### src/rtl/lighting_pkg.sv
// rtl/lighting_pkg.sv - shared press kinds, encoder states and default timing for the button path
package lighting_pkg;

  typedef enum logic {
    PRESS_SHORT = 1'b0,
    PRESS_LONG  = 1'b1
  } press_kind_t;

  typedef enum logic [1:0] {
    ENC_IDLE   = 2'd0,
    ENC_BOUNCE = 2'd1,
    ENC_HOLD   = 2'd2,
    ENC_GAP    = 2'd3
  } enc_state_t;

  // Classifier and encoder both default to these so the two ends agree on timing
  localparam int DEBOUNCE_P_DEF        = 300;
  localparam int SWITCH_MODE_MIN_T_DEF = 5000;
  localparam int SHORT_HOLD_DEF        = 1000;
  localparam int LONG_HOLD_DEF         = 6000;
  localparam int GAP_T_DEF             = 16;
  localparam int CNT_W_DEF             = 16;
  localparam int BOUNCE_CYCLES         = 12;

endpackage

### src/rtl/press_timer.sv
// rtl/press_timer.sv - loadable down-counter that parks at zero
module press_timer #(
  parameter int CNT_W = 16
) (
  input  logic             clk,
  input  logic             rst,
  input  logic             load,
  input  logic [CNT_W-1:0] load_val,
  output logic [CNT_W-1:0] count,
  output logic             zero
);

  assign zero = (count == '0);

  always_ff @(posedge clk or posedge rst) begin
    if (rst) begin
      count <= '0;
    end else if (load) begin
      count <= load_val;
    end else if (!zero) begin
      count <= count - CNT_W'(1);
    end
  end

endmodule

### src/rtl/press_encoder.sv
// rtl/press_encoder.sv - turns one-cycle short/long commands into a push_button waveform
// Optional contact-chatter preamble enabled by PRESS_ENCODER_BOUNCE_EN.
module press_encoder
  import lighting_pkg::*;
#(
  parameter int DEBOUNCE_P        = DEBOUNCE_P_DEF,
  parameter int SWITCH_MODE_MIN_T = SWITCH_MODE_MIN_T_DEF,
  parameter int SHORT_HOLD        = SHORT_HOLD_DEF,
  parameter int LONG_HOLD         = LONG_HOLD_DEF,
  parameter int GAP_T             = GAP_T_DEF,
  parameter int CNT_W             = CNT_W_DEF
) (
  input  logic clk,
  input  logic rst,
  input  logic cmd_valid,
  input  logic cmd_long,
  output logic cmd_ready,
  output logic push_button,
  output logic busy,
  output logic done
);

  localparam logic [CNT_W-1:0] SHORT_LOAD  = CNT_W'(SHORT_HOLD - 1);
  localparam logic [CNT_W-1:0] LONG_LOAD   = CNT_W'(LONG_HOLD - 1);
  // The IDLE cycle that carries done supplies the last low cycle of the gap
  localparam logic [CNT_W-1:0] GAP_LOAD    = CNT_W'(GAP_T - 2);
  localparam logic [CNT_W-1:0] BOUNCE_LOAD = CNT_W'(BOUNCE_CYCLES - 1);
  localparam longint CNT_LIMIT = longint'(1) << CNT_W;

  if (!(SHORT_HOLD > DEBOUNCE_P + 2)) begin : g_chk_short_min
    $error("SHORT_HOLD must exceed DEBOUNCE_P+2");
  end
  if (!(SHORT_HOLD < DEBOUNCE_P + SWITCH_MODE_MIN_T)) begin : g_chk_short_max
    $error("SHORT_HOLD must be below DEBOUNCE_P+SWITCH_MODE_MIN_T");
  end
  if (!(LONG_HOLD > DEBOUNCE_P + SWITCH_MODE_MIN_T + 2)) begin : g_chk_long_min
    $error("LONG_HOLD must exceed DEBOUNCE_P+SWITCH_MODE_MIN_T+2");
  end
  if (!(GAP_T >= 2)) begin : g_chk_gap_min
    $error("GAP_T must be at least 2");
  end
  if (!(longint'(SHORT_HOLD) < CNT_LIMIT && longint'(LONG_HOLD) < CNT_LIMIT &&
        longint'(GAP_T) < CNT_LIMIT)) begin : g_chk_cnt_w
    $error("hold and gap values must fit in CNT_W bits");
  end
`ifdef PRESS_ENCODER_BOUNCE_EN
  if (!(BOUNCE_CYCLES < DEBOUNCE_P)) begin : g_chk_bounce
    $error("bounce preamble must be shorter than DEBOUNCE_P");
  end
`endif

  enc_state_t       state;
  press_kind_t      kind_in;
  logic             accept;
  logic             tmr_load;
  logic [CNT_W-1:0] tmr_val;
  logic [CNT_W-1:0] tmr_count;
  logic             tmr_zero;
  logic             tmr_count_unused;

  function automatic logic [CNT_W-1:0] hold_load(input press_kind_t kind);
    return (kind == PRESS_LONG) ? LONG_LOAD : SHORT_LOAD;
  endfunction

  assign kind_in          = cmd_long ? PRESS_LONG : PRESS_SHORT;
  assign cmd_ready        = (state == ENC_IDLE);
  assign busy             = (state != ENC_IDLE);
  assign accept           = cmd_valid && cmd_ready;
  assign tmr_count_unused = ^tmr_count;

`ifdef PRESS_ENCODER_BOUNCE_EN
  press_kind_t kind_q;
`endif

  always_comb begin
    tmr_load = 1'b0;
    tmr_val  = '0;
    case (state)
      ENC_IDLE: begin
        if (accept) begin
          tmr_load = 1'b1;
`ifdef PRESS_ENCODER_BOUNCE_EN
          tmr_val  = BOUNCE_LOAD;
`else
          tmr_val  = hold_load(kind_in);
`endif
        end
      end
`ifdef PRESS_ENCODER_BOUNCE_EN
      ENC_BOUNCE: begin
        if (tmr_zero) begin
          tmr_load = 1'b1;
          tmr_val  = hold_load(kind_q);
        end
      end
`endif
      ENC_HOLD: begin
        if (tmr_zero) begin
          tmr_load = 1'b1;
          tmr_val  = GAP_LOAD;
        end
      end
      default: ;
    endcase
  end

  press_timer #(
    .CNT_W(CNT_W)
  ) u_timer (
    .clk     (clk),
    .rst     (rst),
    .load    (tmr_load),
    .load_val(tmr_val),
    .count   (tmr_count),
    .zero    (tmr_zero)
  );

  always_ff @(posedge clk or posedge rst) begin
    if (rst) begin
      state       <= ENC_IDLE;
      push_button <= 1'b0;
      done        <= 1'b0;
`ifdef PRESS_ENCODER_BOUNCE_EN
      kind_q      <= PRESS_SHORT;
`endif
    end else begin
      done <= 1'b0;
      case (state)
        ENC_IDLE: begin
          push_button <= 1'b0;
          if (accept) begin
            push_button <= 1'b1;
`ifdef PRESS_ENCODER_BOUNCE_EN
            kind_q      <= kind_in;
            state       <= ENC_BOUNCE;
`else
            state       <= ENC_HOLD;
`endif
          end
        end
`ifdef PRESS_ENCODER_BOUNCE_EN
        ENC_BOUNCE: begin
          if (tmr_zero) begin
            state       <= ENC_HOLD;
            push_button <= 1'b1;
          end else begin
            // Level follows bit 1 of the next count: two cycles high, two low
            push_button <= ~(tmr_count[1] ^ tmr_count[0]);
          end
        end
`endif
        ENC_HOLD: begin
          push_button <= 1'b1;
          if (tmr_zero) begin
            state       <= ENC_GAP;
            push_button <= 1'b0;
          end
        end
        ENC_GAP: begin
          push_button <= 1'b0;
          if (tmr_zero) begin
            state <= ENC_IDLE;
            done  <= 1'b1;
          end
        end
        default: begin
          state       <= ENC_IDLE;
          push_button <= 1'b0;
        end
      endcase
    end
  end

endmodule
### config.mk
export PLATFORM = ihp-sg13g2
export DESIGN_NAME = press_encoder
export DESIGN_NICKNAME = d
export VERILOG_FILES = /design/src/rtl/lighting_pkg.sv /design/src/rtl/press_timer.sv /design/src/rtl/press_encoder.sv
export SDC_FILE = /design/constraint.sdc
export NUM_CORES = 1
export LEC_CHECK = 0
export BUFFER_PORTS_ARGS = -buffer_cell sg13g2_buf_4
export CORE_AREA = 18 18 81 84
export DETAILED_ROUTE_END_ITERATION = 8
export DIE_AREA = 0 0 99 102
export PLACE_DENSITY = 0.65
export SLEW_MARGIN = 20
export SYNTH_ARGS = -nofsm -noshare
export SYNTH_HDL_FRONTEND = slang
export SYNTH_SLANG_ARGS = --single-unit
### constraint.sdc
create_clock -name clk -period 1.4 [get_ports clk]
set_input_delay 0.35 -clock clk [delete_from_list [all_inputs] [get_ports clk]]
set_output_delay 0.35 -clock clk [all_outputs]
set_load 0.01 [all_outputs]
### ihp-sg13g2_excerpts/config.mk
# Some lines of ihp-sg13g2/config.mk
# The design's config.mk overrides what is set with ?=.
export DONT_USE_CELLS += \
sg13g2_lgcp_1 \
sg13g2_sighold \
sg13g2_slgcp_1 \
sg13g2_dfrbp_2
export MIN_ROUTING_LAYER    ?= Metal2
export MAX_ROUTING_LAYER    ?= Metal5
### ihp-sg13g2_excerpts/tech.lef
# Some lines of ihp-sg13g2/lef/sg13g2_tech.lef
LAYER Metal1
  TYPE ROUTING ;
  DIRECTION HORIZONTAL ;
  PITCH 0.42 ;
  WIDTH 0.16 ;
END Metal1
LAYER Metal2
  TYPE ROUTING ;
  DIRECTION VERTICAL ;
  PITCH 0.48 ;
  WIDTH 0.20 ;
END Metal2
LAYER Metal3
  TYPE ROUTING ;
  DIRECTION HORIZONTAL ;
  PITCH 0.42 ;
  WIDTH 0.20 ;
END Metal3
LAYER Metal4
  TYPE ROUTING ;
  DIRECTION VERTICAL ;
  PITCH 0.48 ;
  WIDTH 0.20 ;
END Metal4
LAYER Metal5
  TYPE ROUTING ;
  DIRECTION HORIZONTAL ;
  PITCH 0.42 ;
  WIDTH 0.20 ;
END Metal5
# Some lines of ihp-sg13g2/lef/sg13g2_stdcell.lef
SITE CoreSite
  CLASS CORE ;
  SIZE 0.48 BY 3.78 ;
END CoreSite
### ihp-sg13g2_excerpts/setRC.tcl
# Some lines of ihp-sg13g2/setRC.tcl
# kohm/um and pF/um, for estimates until the routed wires are extracted.
set_layer_rc -layer Metal2 -resistance 2.53519E-03 -capacitance 1.69121E-04
set_layer_rc -layer Metal3 -resistance 1.54329E-03 -capacitance 1.82832E-04
set_layer_rc -layer Metal4 -resistance 6.31424E-04 -capacitance 1.66454E-04
set_layer_rc -layer Metal5 -resistance 6.84051E-04 -capacitance 8.57431E-05
set_wire_rc -signal -resistance 2.07259E-03 -capacitance 1.73072E-04
set_wire_rc -clock -resistance 2.48603E-03 -capacitance 1.44812E-04
### ihp-sg13g2_excerpts/cells.lib
/* An excerpt, not the whole library; the values are those that the flow read. Cells: for some kinds
   of gate, the type with the most instances after synthesis (run 1). Some cells of the worst setup
   path after layout (run 1) are included. Some of that path's arcs have their delay table, in full.
   Of an arc's conditions, only those that set its delay on the path are kept. Other cells,
   attributes and tables are omitted. */
/* ihp-sg13g2/lib/sg13g2_stdcell_typ_1p20V_25C.lib */
library (sg13g2_stdcell_typ_1p20V_25C) {
  delay_model : table_lookup;
  capacitive_load_unit (1,pf);
  leakage_power_unit : "1pW";
  time_unit : "1ns";
  voltage_unit : "1V";
  nom_temperature : 25;
  nom_voltage : 1.2;
  operating_conditions (sg13g2_stdcell_typ_1p20V_25C) {
    process : 1;
    temperature : 25;
    voltage : 1.2;
  }
  lu_table_template (TIMING_DELAY_7x7ds1) {
    variable_1 : input_net_transition;
    variable_2 : total_output_net_capacitance;
  }
  cell (sg13g2_dfrbpq_1) {
    area : 48.9888;
    cell_leakage_power : 510.516;
    pin (Q) {
      direction : "output";
      function : "IQ";
      timing () {
        related_pin : "CLK";
        timing_sense : non_unate;
        timing_type : rising_edge;
        cell_fall (TIMING_DELAY_7x7ds1) {
          index_1 ("0.0186, 0.0966, 0.174, 0.3294, 0.6408, 1.263, 2.5074");
          index_2 ("0.001, 0.0234, 0.039, 0.0648, 0.108, 0.18, 0.3");
          values ( \
            "0.154285, 0.209118, 0.243731, 0.300859, 0.396453, 0.555453, 0.820278", \
            "0.191894, 0.246853, 0.281603, 0.338701, 0.434144, 0.593605, 0.857955", \
            "0.217177, 0.272107, 0.306819, 0.363899, 0.459339, 0.618299, 0.883161", \
            "0.253708, 0.308658, 0.343414, 0.400468, 0.495945, 0.654813, 0.919667", \
            "0.304544, 0.359502, 0.394272, 0.451322, 0.546755, 0.705678, 0.97054", \
            "0.373717, 0.428682, 0.463415, 0.520528, 0.615938, 0.774976, 1.03977", \
            "0.460282, 0.51517, 0.549932, 0.607023, 0.702482, 0.861511, 1.12629" \
          );
        }
      }
    }
    pin (CLK) {
      direction : "input";
      capacitance : 0.00276968;
    }
    pin (D) {
      direction : "input";
      capacitance : 0.00141962;
    }
    pin (RESET_B) {
      direction : "input";
      capacitance : 0.00508666;
    }
    ff (IQ,IQN) {
      clear : "RESET_B'";
      clocked_on : "CLK";
      next_state : "D";
    }
  }
  cell (sg13g2_inv_1) {
    area : 5.4432;
    cell_leakage_power : 63.0032;
    pin (Y) {
      direction : "output";
      function : "!(A)";
    }
    pin (A) {
      direction : "input";
      capacitance : 0.00286745;
    }
  }
  cell (sg13g2_mux2_1) {
    area : 18.144;
    pin (X) {
      direction : "output";
      function : "(!S*A0)+(S*A1)";
      timing () {
        related_pin : "S";
        timing_sense : negative_unate;
        timing_type : combinational;
        when : "(A0 * !A1)";
        cell_fall (TIMING_DELAY_7x7ds1) {
          index_1 ("0.0186, 0.0966, 0.174, 0.3294, 0.6408, 1.263, 2.5074");
          index_2 ("0.001, 0.0234, 0.039, 0.0648, 0.108, 0.18, 0.3");
          values ( \
            "0.138607, 0.204684, 0.240811, 0.299048, 0.395457, 0.555442, 0.821987", \
            "0.171992, 0.237997, 0.274246, 0.332492, 0.428918, 0.58914, 0.855724", \
            "0.193266, 0.259153, 0.295551, 0.353757, 0.450214, 0.610351, 0.876965", \
            "0.223782, 0.289763, 0.326061, 0.384371, 0.480781, 0.640974, 0.90745", \
            "0.268417, 0.334422, 0.370815, 0.429111, 0.525507, 0.685743, 0.952196", \
            "0.330238, 0.396961, 0.433315, 0.491585, 0.588106, 0.748273, 1.01484", \
            "0.412935, 0.481315, 0.517845, 0.576458, 0.672935, 0.833431, 1.0999" \
          );
        }
      }
    }
    pin (A0) {
      direction : "input";
      capacitance : 0.00278055;
    }
    pin (A1) {
      direction : "input";
      capacitance : 0.00288461;
    }
    pin (S) {
      direction : "input";
      capacitance : 0.00505031;
    }
  }
  cell (sg13g2_nor3_1) {
    area : 9.072;
    cell_leakage_power : 95.0841;
    pin (Y) {
      direction : "output";
      function : "!(A+B+C)";
    }
    pin (A) {
      direction : "input";
      capacitance : 0.00301098;
    }
    pin (B) {
      direction : "input";
      capacitance : 0.00302226;
    }
    pin (C) {
      direction : "input";
      capacitance : 0.00289876;
    }
  }
  cell (sg13g2_o21ai_1) {
    area : 9.072;
    cell_leakage_power : 126.64;
    pin (Y) {
      direction : "output";
      function : "!((A1+A2)*B1)";
    }
    pin (A1) {
      direction : "input";
      capacitance : 0.00337155;
    }
    pin (A2) {
      direction : "input";
      capacitance : 0.0033406;
    }
    pin (B1) {
      direction : "input";
      capacitance : 0.00320963;
    }
  }
  cell (sg13g2_or4_1) {
    area : 14.5152;
    pin (X) {
      direction : "output";
      function : "(A+B+C+D)";
      timing () {
        related_pin : "A";
        timing_sense : positive_unate;
        timing_type : combinational;
        cell_fall (TIMING_DELAY_7x7ds1) {
          index_1 ("0.0186, 0.0966, 0.174, 0.3294, 0.6408, 1.263, 2.5074");
          index_2 ("0.001, 0.0234, 0.039, 0.0648, 0.108, 0.18, 0.3");
          values ( \
            "0.186325, 0.273292, 0.314355, 0.376627, 0.47518, 0.635858, 0.90263", \
            "0.21251, 0.299456, 0.341238, 0.403, 0.501472, 0.662333, 0.928837", \
            "0.231399, 0.318971, 0.360401, 0.422785, 0.520952, 0.681753, 0.948369", \
            "0.259576, 0.349301, 0.391453, 0.454151, 0.552887, 0.713769, 0.980452", \
            "0.297874, 0.392412, 0.436033, 0.500334, 0.599201, 0.760749, 1.0277", \
            "0.342544, 0.448359, 0.494647, 0.560988, 0.661532, 0.823234, 1.09098", \
            "0.390952, 0.517973, 0.570618, 0.642783, 0.748923, 0.912335, 1.18113" \
          );
        }
      }
    }
    pin (A) {
      direction : "input";
      capacitance : 0.00258785;
    }
    pin (B) {
      direction : "input";
      capacitance : 0.00249715;
    }
    pin (C) {
      direction : "input";
      capacitance : 0.00246439;
    }
    pin (D) {
      direction : "input";
      capacitance : 0.00238229;
    }
  }
}
# Word-level counts from Yosys, hierarchy flattened
# Index checks and enable logic that the tools add are counted.
dict set report word_totals {
  memories 0
  latch_bits 0
  elab_cells 33
  ff_bits 20
  output_inout_bits 4
  inputBits 4
  mem_bits_ro 0
  mem_bits_rw 0
}
dict set report classes {
  add_sub_neg 1
  n_eq_ne 6
  div 0
  n_reduce_logical 5
  n_lt_le_gt_ge 0
  n_mul 0
  n_shift 0
  bitwise_logic 0
  n_mux 17
}
# operator n
set ops {}
lappend ops {{16-bit 2-to-1 mux} 2}
lappend ops {{13-bit 2-to-1 mux} 2}
lappend ops {{13-bit one-hot mux with 2 select lines} 1}
lappend ops {{16-bit zero test} 1}
lappend ops {{16-bit by 1-bit subtractor with 16-bit output (second input constant)} 1}
lappend ops {{2-bit 2-to-1 mux} 3}
lappend ops {{2-bit by 1-bit inequality test with 1-bit output (second input constant)} 3}
lappend ops {{2-bit one-hot mux with 3 select lines} 1}
lappend ops {{1-bit 2-to-1 mux} 5}
lappend ops {{2-bit equality test (second input constant)} 2}
lappend ops {{4-bit 2-to-1 mux} 1}
lappend ops {{1-bit one-hot mux with 2 select lines} 2}
lappend ops {{3-bit AND reduction} 1}
lappend ops {{2-bit zero test} 1}
lappend ops {{2-bit inequality test (second input constant)} 1}
lappend ops {{2-bit nonzero test} 1}
lappend ops {{1-bit logical AND} 1}

# Logic depth before layout (Yosys ltp)
# Gate-level depths: netlist (run 1).
dict set report depth {
  depth_word 5
  mapped_depth 7
  depth_no_buf 6
}

# Cells and area by module
# A second synthesis (run 1) with hierarchy kept.
dict set report unflattened {
  cells_unflattened 140
  hier_area_um2 2135.5
}
# mod cells_per_inst area_each_um2 instances
set modules_own_cells {}
lappend modules_own_cells {press_timer 116 1752.7 1}
lappend modules_own_cells {press_encoder 24 382.8 1}

# Worst setup path before layout (run 1)
# Ideal clock, no wire load.
dict set report synth_path {
  path_kind {register to register}
  start {register u_timer.count[0]}
  end {register done}
  t_arrival_ns 1.031
  slack_ns 0.251
  path_stages_with_launch 7
  path_buffers 2
  setup_time_ns 0.118
  required_ns 1.282
  synth_period_minus_slack_ns 1.149
  path_cell_list {dfrbpq_1 or4_1 or2_1 buf_4 nor3_2 buf_8 and3_1}
}
dict set report synth_between {
  elab_chain_cells 3
}
# item line_no
set synth_rtl {}
lappend synth_rtl {{start: declaration} press_timer.sv:9} ;# output logic [CNT_W-1:0] count,
lappend synth_rtl {{start signal: assignment} press_timer.sv:19} ;# count <= load_val;
lappend synth_rtl {{start signal: assignment} press_timer.sv:21} ;# count <= count - CNT_W'(1);
lappend synth_rtl {{16-bit zero test} press_timer.sv:13} ;# assign zero = (count == '0);
lappend synth_rtl {{1-bit 2-to-1 mux} press_encoder.sv:161} ;# if (tmr_zero) begin
lappend synth_rtl {{1-bit 2-to-1 mux} press_encoder.sv:128} ;# case (state)
lappend synth_rtl {{end signal: assignment} press_encoder.sv:122} ;# done <= 1'b0;
lappend synth_rtl {{end signal: assignment} press_encoder.sv:127} ;# done <= 1'b0;
lappend synth_rtl {{end signal: assignment} press_encoder.sv:163} ;# done <= 1'b1;
lappend synth_rtl {{end: declaration} press_encoder.sv:20} ;# output logic done
# Every way passes these cells.
# A chain may end at the register's enable or synchronous reset.

# Worst setup path after layout (run 1)
dict set report layout_path {
  start {register u_timer.count[0]}
  end {register u_timer.count[12]}
}
dict set report layout_between {
  elab_chain_cells 4
}
# item
set layout_rtl {}
lappend layout_rtl {{parallel branches: the longest is 4 deep, another holds 16-bit by 1-bit subtractor with 16-bit output}}
# Several ways; the timed one is not identified. The select of a mux whose other input is x is not followed.

# Use of the excerpt's cells after synthesis (run 1)
# lib_cell n area_um2
set synth_cells_by_type {}
lappend synth_cells_by_type {dfrbpq_1 20 979.8}
lappend synth_cells_by_type {o21ai_1 15 136.1}
lappend synth_cells_by_type {nor3_1 7 63.5}
lappend synth_cells_by_type {inv_1 7 38.1}
lappend synth_cells_by_type {or4_1 4 58.1}
lappend synth_cells_by_type {mux2_1 2 36.3}
lappend synth_cells_by_type {{types not in the excerpt (21)} 45 495.3}
lappend synth_cells_by_type {total 100 1807.1}

# Cell delays on the worst setup path of the routed design (run 1)
# With extracted wires. A load is pins plus wire; the timer also models wire resistance, so a delay can differ from the table's value at that load.
dict set report layout_path_start {
  path_kind {register to register}
  launch_clk_at_ns 0.1873
}
# lib_cell pins edge_in_out input_wire_delay_ns input_transition_ns output_load_pF cell_delay_ns
set layout_arcs {}
lappend layout_arcs {dfrbpq_1 {CLK to Q} {rise to fall} 0.0000 0.0554 0.0269 0.2346}
lappend layout_arcs {or4_1 {A to X} {fall to fall} 0.0001 0.0881 0.0184 0.2771}
lappend layout_arcs {nor4_1 {B to Y} {fall to rise} 0.0002 0.0938 0.0150 0.3028}
lappend layout_arcs {mux2_1 {S to X} {rise to fall} 0.0002 0.3003 0.0037 0.2260}
lappend layout_arcs {nor3_1 {C to Y} {fall to rise} 0.0000 0.0372 0.0018 0.0683}
dict set report layout_capture {
  t_arrival_ns 1.2966
  required_ns 1.4594
  slack_ns 0.1628
}

==> impl_metrics.ini, run 1 <==
[placed_design]
dpl.hpwl_um = 2070
placed_area_um2 = 1920
gp_congestion = 0.444
place_worst_setup_slack_ns = 0.181
place.port_buffers = 7

[grt]
grt.total_usage_pct = 4.32
vias_in_the_first_global_route = 778
number_of_antenna_violations_at_the_first_check_in_global_routing = 0
global_route.overflow_total = 0
grt_first_pass_wirelength_um = 4610
maximum_number_of_pins_on_one_net_before_global_route_repair = 9

[routing]
wl_metal4_um = 96
number_of_nets_with_antenna_violations_after_detailed_routing = 0
drt_pre_antenna_iters = 4
routed_wire_length_on_metal3_um = 1130
detailroute.via_count = 770
detail_route.wirelength.metal2_um = 1490
route.top_layer_used = Metal4
routed_via_density = 6.58
wl_um = 2720
first_iter_violations = 75
drt_drc_violations_left = 0
drt-wirelength-per-cell_um = 23.2

[layout]
final_cell_area_um2 = 1970
area_growth_pct = 8.84
multiInputGateArea_um2 = 735
drive_gt1_share_pct = 12.8
nets = 123
final_util_pct = 49.0
num_antenna_cells = 0
fillerInstances = 248
layout.area.seq_um2 = 980

[timing]
grt_setup_unrepaired = no
layout_worst_path_cycle_share_pct = 88.4
hold_violations = 0
whs_ns = 0.305
fin_crit_ns = 1.24
max_slew.worst_pin.slew_ns = 0.340
slew-limit-headroom_pct = 86.4
drv_slew = 0
setup_total_negative_slack_ns = 0
clock-skew-final_ns = 0.00959
fanout_violations = 0
max_freq_ghz = 0.808
final_critical_path_setup_slack_ns = 0.163
report.final.setup_viol = 0

[clock_network]
clkSlewWorstSetupHoldPaths_ns = 0.06
tritoncts_num_sinks = 20
cts_tree = built
cts-hold-fix-buffers = 0
cts.repair.resized = 0
postCtsSetupRepairBufs = 0
cell_at_the_root_of_the_clock_tree = sg13g2_buf_2
cts.path.max_buffers = 2
tritoncts.num_buffers = 5
htree_num_levels = 2
worst_skew_pair.late_latency_ns = 0.19

[pwr]
leakage_nw = 133
max-vdd-ir-drop_mv = 2.55
p_per_area_nw_per_um2 = 467

[die]
die_area_um2 = 10100
placement_rows = 17
core_area_um2 = 4010
dieHeight_um = 102
taps_inserted = 0
floorplan.io_pins = 8
die_w_um = 99
starting_utilization_of_the_core_area_pct = 45.1

[logic_synthesis]
yosys_warnings = 1
synthDistinctLibCells = 27
synthesized_nets = 104
syn-cell-area_um2 = 1810
synth.avg_cell_area_um2 = 18.1
largest_cells_by_area_after_synthesis = sg13g2_dfrbpq_1, sg13g2_o21ai_1, sg13g2_nor3_1
yosys.area.top_type = sg13g2_dfrbpq_1
dominantRegCellSynth = sg13g2_dfrbpq_1
synth_top_area_share_pct = 54.2
yosysMostFrequentCell = sg13g2_dfrbpq_1
fraction_of_the_yosys_area_taken_by_sequential_cells_pct = 54.2
synth-seq-cells = 20
post_synth_inst_count = 100
synthTopCellsByCount = sg13g2_dfrbpq_1, sg13g2_o21ai_1, sg13g2_inv_1, sg13g2_nor3_1, sg13g2_a21oi_1

[setup_path]
r2r_setup_slack_ns = 0.16
timing.reg2reg.worst_path_depth = 4
crit_path_end_kind = register
critical_path.reg2reg.startpoint = u_timer.count[0]
crit_end = u_timer.count[12]
timing.critical_path.required_ns = 1.46
cp_data_arrival_time_ns = 1.30
r2r-end = u_timer.count[12]
startpoint_type = register
startpoint = u_timer.count[0]
kind_of_critical_path = register to register
path_max_fanout = 6

[worst_hold_path]
holdCritStartpoint = state[0]
worst_hold_path_type = register to register

[status]
run_status = finished clean

[flow_run]
cap_viol_max_count = 0
[where the power goes]
| group | total, mW | switching (mW) | internal (mW) |
|---|---|---|---|
| clock network | 0.185 | 0.114 | 0.0710 |
| registers | 0.720 | 0 | 0.720 |
| logic | 0.0142 | 0.00925 | 0.00489 |
| total | 0.919 | 0.123 | 0.796 |
[final cells by class]
class                      count  area share [%]
clock buffer                   5            2.31
inverter                       7            1.94
multi-input combinational     69            37.4
sequential                    20            49.8
timing repair buffer          16            8.58
[routing by layer]
layer | vias up | track usage (%)
Metal5 | - | 0
Metal4 | 0 | 0
Metal3 | 20 | 6.87
Metal2 | 343 | 10.8
Metal1 | 407 | -
[how the worst min path moves through the flow]
stage,endpoint,depth (start not counted)
final,done,1
after global placement,done,1
after detailed placement,done,1
after floorplan,u_timer.count[15],2
after global routing,u_timer.count[7],2
after CTS,done,1
[registers in the layout (all words and copies together), names as in the netlist]
register,count
done,1
push_button,1
state,2
u_timer.count,16
[logic make-up after synthesis]
family                    share of synthesized area, %
buffers and inverters                             5.12
muxes                                             2.01
AOI/OAI and AO/OA                                 12.9
DFF                                               54.2
xor gates and xnor gates                          4.02
and+or+nand+nor                                   21.8
[critical path, cell delays in order, from the launching register on]
cell and delay (ns):
sg13g2_dfrbpq_1 0.23, sg13g2_or4_1 0.28, sg13g2_nor4_1 0.30, sg13g2_mux2_1 0.23, sg13g2_nor3_1 0.07
[through the flow]
step	power [mW]	instances
2_1_floorplan	0.736	100
3_3_place_gp	0.745	112
3_5_place_dp	0.745	112
4_1_cts	0.926	117
5_1_grt	0.950	117
6_report	0.919	117
[cell usage in the layout (no fill, tap or decap), types with 3 or more instances in the layout]
master	Yosys	final
sg13g2_a21oi_1	6	6
sg13g2_and2_1	3	3
sg13g2_buf_1	1	8
sg13g2_buf_2	1	6
sg13g2_buf_4	1	7
sg13g2_dfrbpq_1	20	20
sg13g2_inv_1	7	7
sg13g2_nand2_1	5	5
sg13g2_nor2_1	4	4
sg13g2_nor3_1	7	7
sg13g2_nor4_1	4	4
sg13g2_o21ai_1	15	15
sg13g2_or4_1	4	4
sg13g2_xor2_1	3	3
Power figures use the tool's default switching activity.
==> run 2, diff against run 1 <==
- ABC_AREA: unset -> 1
- PLACE_DENSITY: 0.65 -> 0.63
==> run 2 against run 1 <==
  * The run now ends with negative setup slack unresolved
  * Sequential power about the same
  * Global-route usage about the same
  * Area after synthesis down 3.9%
  * Final cell count up 21%
  * Via count up 0.52%
  * Clock power up 19%
  * Critical endpoint unchanged
==> impl_metrics.ini, run 2 <==
[timing]
fin_crit_ns = 1.48
max_slew.worst_pin.slew_ns = 0.218
hold_violations = 0
whs_ns = 0.319
drv_slew = 0
clock-skew-final_ns = 0.00558
fanout_violations = 0
grt_setup_unrepaired = yes
max_freq_ghz = 0.676
report.final.setup_viol = 18
layout_worst_path_cycle_share_pct = 106
slew-limit-headroom_pct = 91.3
final_critical_path_setup_slack_ns = -0.0789

[layout]
final_util_pct = 54.7
max_flop_register = u_timer.count
layout_common_cells = sg13g2_buf_1, sg13g2_dfrbpq_1, sg13g2_inv_1
area_growth_pct = 26.3
reg_top3 = u_timer.count x16, state x2
largest_register_ffs = 16
layout_commonest_cell = sg13g2_buf_1
num_antenna_cells = 0
drive_gt1_share_pct = 24.8
nets = 144

[routing]
drt_pre_antenna_iters = 4
number_of_nets_with_antenna_violations_after_detailed_routing = 0
routed_via_density = 5.49
drt_drc_violations_left = 0
drt-wirelength-per-cell_um = 19.3
wl_um = 2720
first_iter_violations = 34
detailroute.via_count = 774

[logic_synthesis]
yosys.area.top_type = sg13g2_dfrbpq_1
synthDistinctLibCells = 22
yosysMostFrequentCell = sg13g2_dfrbpq_1
synth.avg_cell_area_um2 = 16.9
largest_cells_by_area_after_synthesis = sg13g2_dfrbpq_1, sg13g2_a21oi_1, sg13g2_nand3_1
synth-seq-cells = 20
synthTopCellsByCount = sg13g2_dfrbpq_1, sg13g2_inv_1, sg13g2_a21oi_1, sg13g2_nand3_1, sg13g2_o21ai_1
dominantRegCellSynth = sg13g2_dfrbpq_1
synthesized_nets = 107
fraction_of_the_yosys_area_taken_by_sequential_cells_pct = 56.4
yosys_warnings = 1
synth_top_area_share_pct = 56.4
syn-cell-area_um2 = 1740
post_synth_inst_count = 103

[placed_design]
place.port_buffers = 7
dpl.hpwl_um = 1970
gp_congestion = 0.440

[pwr]
leakage_nw = 124
max-vdd-ir-drop_mv = 2.15
p_per_area_nw_per_um2 = 434

[grt]
global_route.overflow_total = 0
vias_in_the_first_global_route = 785
maximum_number_of_pins_on_one_net_before_global_route_repair = 9
grt.total_usage_pct = 4.28
number_of_antenna_violations_at_the_first_check_in_global_routing = 0
grt_first_pass_wirelength_um = 4540

[die]
starting_utilization_of_the_core_area_pct = 43.3
dieHeight_um = 102
floorplan.io_pins = 8
die_area_um2 = 10100
placement_rows = 17
taps_inserted = 0
core_area_um2 = 4010
die_w_um = 99

[worst_hold_path]
worst_hold_path_type = register to register

[setup_path]
kind_of_critical_path = register to register
startpoint_type = register
path_max_fanout = 8
cp_data_arrival_time_ns = 1.56
timing.critical_path.required_ns = 1.48
crit_path_end_kind = register

[clock_network]
worst_skew_pair.late_latency_ns = 0.20
tritoncts.num_buffers = 5
clkSlewWorstSetupHoldPaths_ns = 0.06
htree_num_levels = 2
cell_at_the_root_of_the_clock_tree = sg13g2_buf_2
cts.path.max_buffers = 2
cts-hold-fix-buffers = 0
cts_tree = built
tritoncts_num_sinks = 20

[status]
failed_checks = negative setup slack
run_status = finished with violations

[flow_run]
cap_viol_max_count = 0
[run 2: kinds of logic after synthesis]
family | count (synthesis) | synth area share (%)
and+or+nand+nor | 39 | 21.2
AOI/OAI and AO/OA | 22 | 12.0
DFF | 20 | 56.4
buffers and inverters | 16 | 5.33
xor gates and xnor gates | 6 | 5.02
[run 2: layout make-up]
cell class / count / area [µm²]
Inverter: 14 / 83.5
Clock buffer: 8 / 67.1
Timing Repair Buffer: 32 / 356
Fill cell: 240 / 1820
Sequential cell: 20 / 982
Multi-Input combinational cell: 67 / 706
[run 2: worst max-delay path, stage by stage, from the launching register on]
cell and delay [ns]:
sg13g2_dfrbpq_2 0.20, sg13g2_nor2_2 0.06, sg13g2_nand4_1 0.14, sg13g2_nor3_2 0.12
sg13g2_nand3_1 0.12, sg13g2_nor3_2 0.10, sg13g2_nand3_1 0.12, sg13g2_nor3_2 0.13
sg13g2_nand2_2 0.12, sg13g2_nor3_2 0.11, sg13g2_buf_8 0.11, sg13g2_a21oi_1 0.03
[run 2: routing by layer]
layer / track usage [%] / vias up / wire (µm)
Metal1: - / 429 / -
Metal2: 11.2 / 333 / 1640
Metal3: 6.35 / 10 / 1040
Metal4: 0 / 2 / 34
Metal5: 0 / - / 1
[run 2: worst paths after layout]
path	from	to	slack [ns]	cells past startpoint
worst max-delay path	u_timer.count[0]	u_timer.count[12]	-0.08	11
max in group asynchronous	rst	u_timer.count[8]	0.63	3
worst max register to register	u_timer.count[0]	u_timer.count[12]	-0.08	11
min in group asynchronous	rst	u_timer.count[15]	0.48	2
worst min register to register	u_timer.count[15]	u_timer.count[15]	0.32	2
worst min-delay path	u_timer.count[15]	u_timer.count[15]	0.32	2
[run 2: report_power, final]
part | internal (mW) | switching [mW] | total [mW]
registers | 0.719 | 0 | 0.719
clock network | 0.0949 | 0.125 | 0.220
logic | 0.00530 | 0.00806 | 0.0134
total | 0.819 | 0.133 | 0.953
[run 2: stage by stage]
stage | power (mW) | worst slack (ns) | cells | TNS (ns) | instance area [µm²]
6_report | 0.953 | -0.0789 | 141 | -0.907 | 2190
5_1_grt | 0.986 | -0.275 | 141 | -4.46 | 2190
4_1_cts | 0.958 | -0.101 | 139 | -1.17 | 2120
3_5_place_dp | 0.745 | -0.0964 | 129 | -1.15 | 2000
3_3_place_gp | 0.744 | -0.0278 | 129 | -0.240 | 2000
2_1_floorplan | 0.737 | -0.232 | 103 | -3.45 | 1740
[run 2: timing repair]
| item | in CTS | in global routing |
|---|---|---|
| endpoints found under the setup margin | 19 | 19 |
| setup buffers | 4 | 3 |
| pin swaps | 1 | 3 |
| resized for setup | 7 | 5 |
==> run 3, diff against run 2 <==
- CORE_AREA: 18 18 81 84 -> 20 20 83 86
- DIE_AREA: 0 0 99 102 -> 0 0 103 106
- GPL_ROUTABILITY_DRIVEN: unset -> 0
- TNS_END_PERCENT: unset -> 20
==> run 3 against run 2 <==
  * The flow still finishes with violations (negative setup slack)
  * Sequential power is essentially flat
  * Combinational power is essentially flat
  * Register-to-register slack lost 0.02 ns
  * Final cell count grew 3.5%
  * Hold slack gained 0.0037 ns
  * Die area grew 8.1%
  * Sequential cell count is the same
  * Utilization grew 2.3 points
==> impl_metrics.ini, run 3 (synthesized netlist as in run 2, its figures left out) <==
[routing]
drt_drc_violations_left = 0
detailroute.via_count = 823
drt-wirelength-per-cell_um = 19.2
routed_via_density = 5.64
wl_um = 2800
drt_pre_antenna_iters = 4
number_of_nets_with_antenna_violations_after_detailed_routing = 0
first_iter_violations = 59

[grt]
vias_in_the_first_global_route = 831
number_of_antenna_violations_at_the_first_check_in_global_routing = 0
grt.total_usage_pct = 4.24
groute.layer.metal2.usage_pct = 12.2
grt_first_pass_wirelength_um = 4870
groute.layer.metal4.usage_pct = 0
maximum_number_of_pins_on_one_net_before_global_route_repair = 9
global_route.overflow_total = 0
gr-max-usage-layer = Metal2
grt_util_metal3_pct = 5.76

[pwr]
power.net_switching_mw = 0.134
p_per_area_nw_per_um2 = 444
seq_power_share_pct = 75.4
comb_power_share_pct = 1.4
clkPwrFrac_pct = 23.2
leakage_nw = 111
max-vdd-ir-drop_mv = 1.43
internal_power_mw = 0.821
switching_share_pct = 14.1

[clock_network]
clkSlewWorstSetupHoldPaths_ns = 0.06
tritoncts_num_sinks = 20
tritoncts.num_buffers = 5
cts.path.max_buffers = 2
cell_at_the_root_of_the_clock_tree = sg13g2_buf_2
cts_tree = built
worst_skew_pair.late_latency_ns = 0.21
htree_num_levels = 2

[setup_path]
path_max_fanout = 4
startpoint_type = register
critical-path-slowest-cell = sg13g2_dfrbpq_2
timing.critical_path.required_ns = 1.49
crit_path_frequent_cell = sg13g2_nor3_2
crit_path_end_kind = register
timing.reg2reg.worst_path_depth = 11
cp_data_arrival_time_ns = 1.59
crit_path_max_incr_delay_ns = 0.20
kind_of_critical_path = register to register
cp_cell_sequence = nor2_2 > nand4_1 > nor3_2 > nand3_1 > nor3_2 > nand3_1 > nor3_2 > nand2_2 > nor3_2 > buf_2 > a21oi_1

[timing]
max_freq_ghz = 0.668
fanout_violations = 0
grt_setup_unrepaired = yes
slew-limit-headroom_pct = 91.5
setup_total_negative_slack_ns = -1.05
layout_worst_path_cycle_share_pct = 107
hold_violations = 0
fin_crit_ns = 1.50
drv_slew = 0
max_slew.worst_pin.slew_ns = 0.214
clock-skew-final_ns = 0.00734
final_critical_path_setup_slack_ns = -0.0980
report.final.setup_viol = 16

[flow_run]
cap_viol_max_count = 0

[layout]
num_antenna_cells = 0
fillerInstances = 220
layout_commonest_cell = sg13g2_buf_1
reg_top3 = u_timer.count x16, state x2
layout_common_cells = sg13g2_buf_1, sg13g2_dfrbpq_1, sg13g2_inv_1
largest_register_ffs = 16
area_growth_pct = 23.8
nets = 149
max_flop_register = u_timer.count
final_std_cells_w_o_fill = 146
drive_gt1_share_pct = 22.6

[placed_design]
place_worst_setup_slack_ns = -0.0696
cell_count_after_placement = 132
dpl.hpwl_um = 2110
place.port_buffers = 7

[die]
placement_rows = 16
die_area_um2 = 10900
taps_inserted = 0
starting_utilization_of_the_core_area_pct = 46.0
dieHeight_um = 106
die_w_um = 103
core_area_um2 = 3770
floorplan.io_pins = 8

[worst_hold_path]
worst_hold_path_type = register to register
timing.hold.worst_path_depth = 1

[status]
failed_checks = negative setup slack
run_status = finished with violations
[run 3: cell types whose count changed in the layout (fill, tap and decap cells not counted), sizes merged]
cell  before  now
buf       40   45
[run 3: metal layers]
layer | vias up | routed length, µm
Metal3 | 17 | 1100
Metal4 | 0 | 48
Metal1 | 439 | -
Metal2 | 367 | 1650
Metal5 | - | 0
[run 3: path summary, 6_finish.rpt]
check | end | slack [ns] | from
max | u_timer.count[3] | -0.1 | u_timer.count[0]
min | done | 0.32 | state[1]
max reg2reg | u_timer.count[3] | -0.1 | u_timer.count[0]
min reg2reg | done | 0.32 | state[1]
max in group asynchronous | u_timer.count[7] | 0.65 | rst
min in group asynchronous | push_button | 0.47 | rst
[run 3: final cells by class]
type / instances / area (µm²) / share of cell area [%]
clock buffer: 8 / 67.1 / 3.12
inverter: 14 / 83.5 / 3.88
multi-input combinational: 67 / 679 / 31.6
sequential: 20 / 983 / 45.7
timing repair buffer: 37 / 337 / 15.7
[run 3: per-stage QoR]
stage / utilization (%) / instance area, µm² / hold WS, ns / power [mW]
6_report: 57.0 / 2150 / 0.323 / 0.955
3_3_place_gp: 53.3 / 2010 / 0.307 / 0.744
5_1_grt: 57.0 / 2150 / 0.336 / 0.985
3_5_place_dp: 53.3 / 2010 / 0.310 / 0.744
4_1_cts: 55.6 / 2100 / 0.325 / 0.960
2_1_floorplan: - / 1740 / 0.279 / 0.737
[run 3: repair_timing]
action,CTS,global route
pin swaps,0,1
setup endpoints to repair,17,20
resized for setup,2,7
setup buffers,2,4
hold buffers,0,0
[run 3: critical path, delay by kind of cell (launching register included)]
kind	cells	cell delay (ns)
AND/OR/NAND/NOR	9	1.04
flip-flops	1	0.20
buffers and inverters	1	0.12
AO/OA/AOI/OAI	1	0.04
[run 3: power by group through the flow]
stage	Sequential, mW	Combinational [mW]	Clock, mW
after floorplan	0.731	0.00585	0
after global placement	0.731	0.0132	0
after detailed placement	0.731	0.0135	0
after CTS	0.718	0.0135	0.228
after global routing	0.718	0.0147	0.252
final	0.720	0.0131	0.221
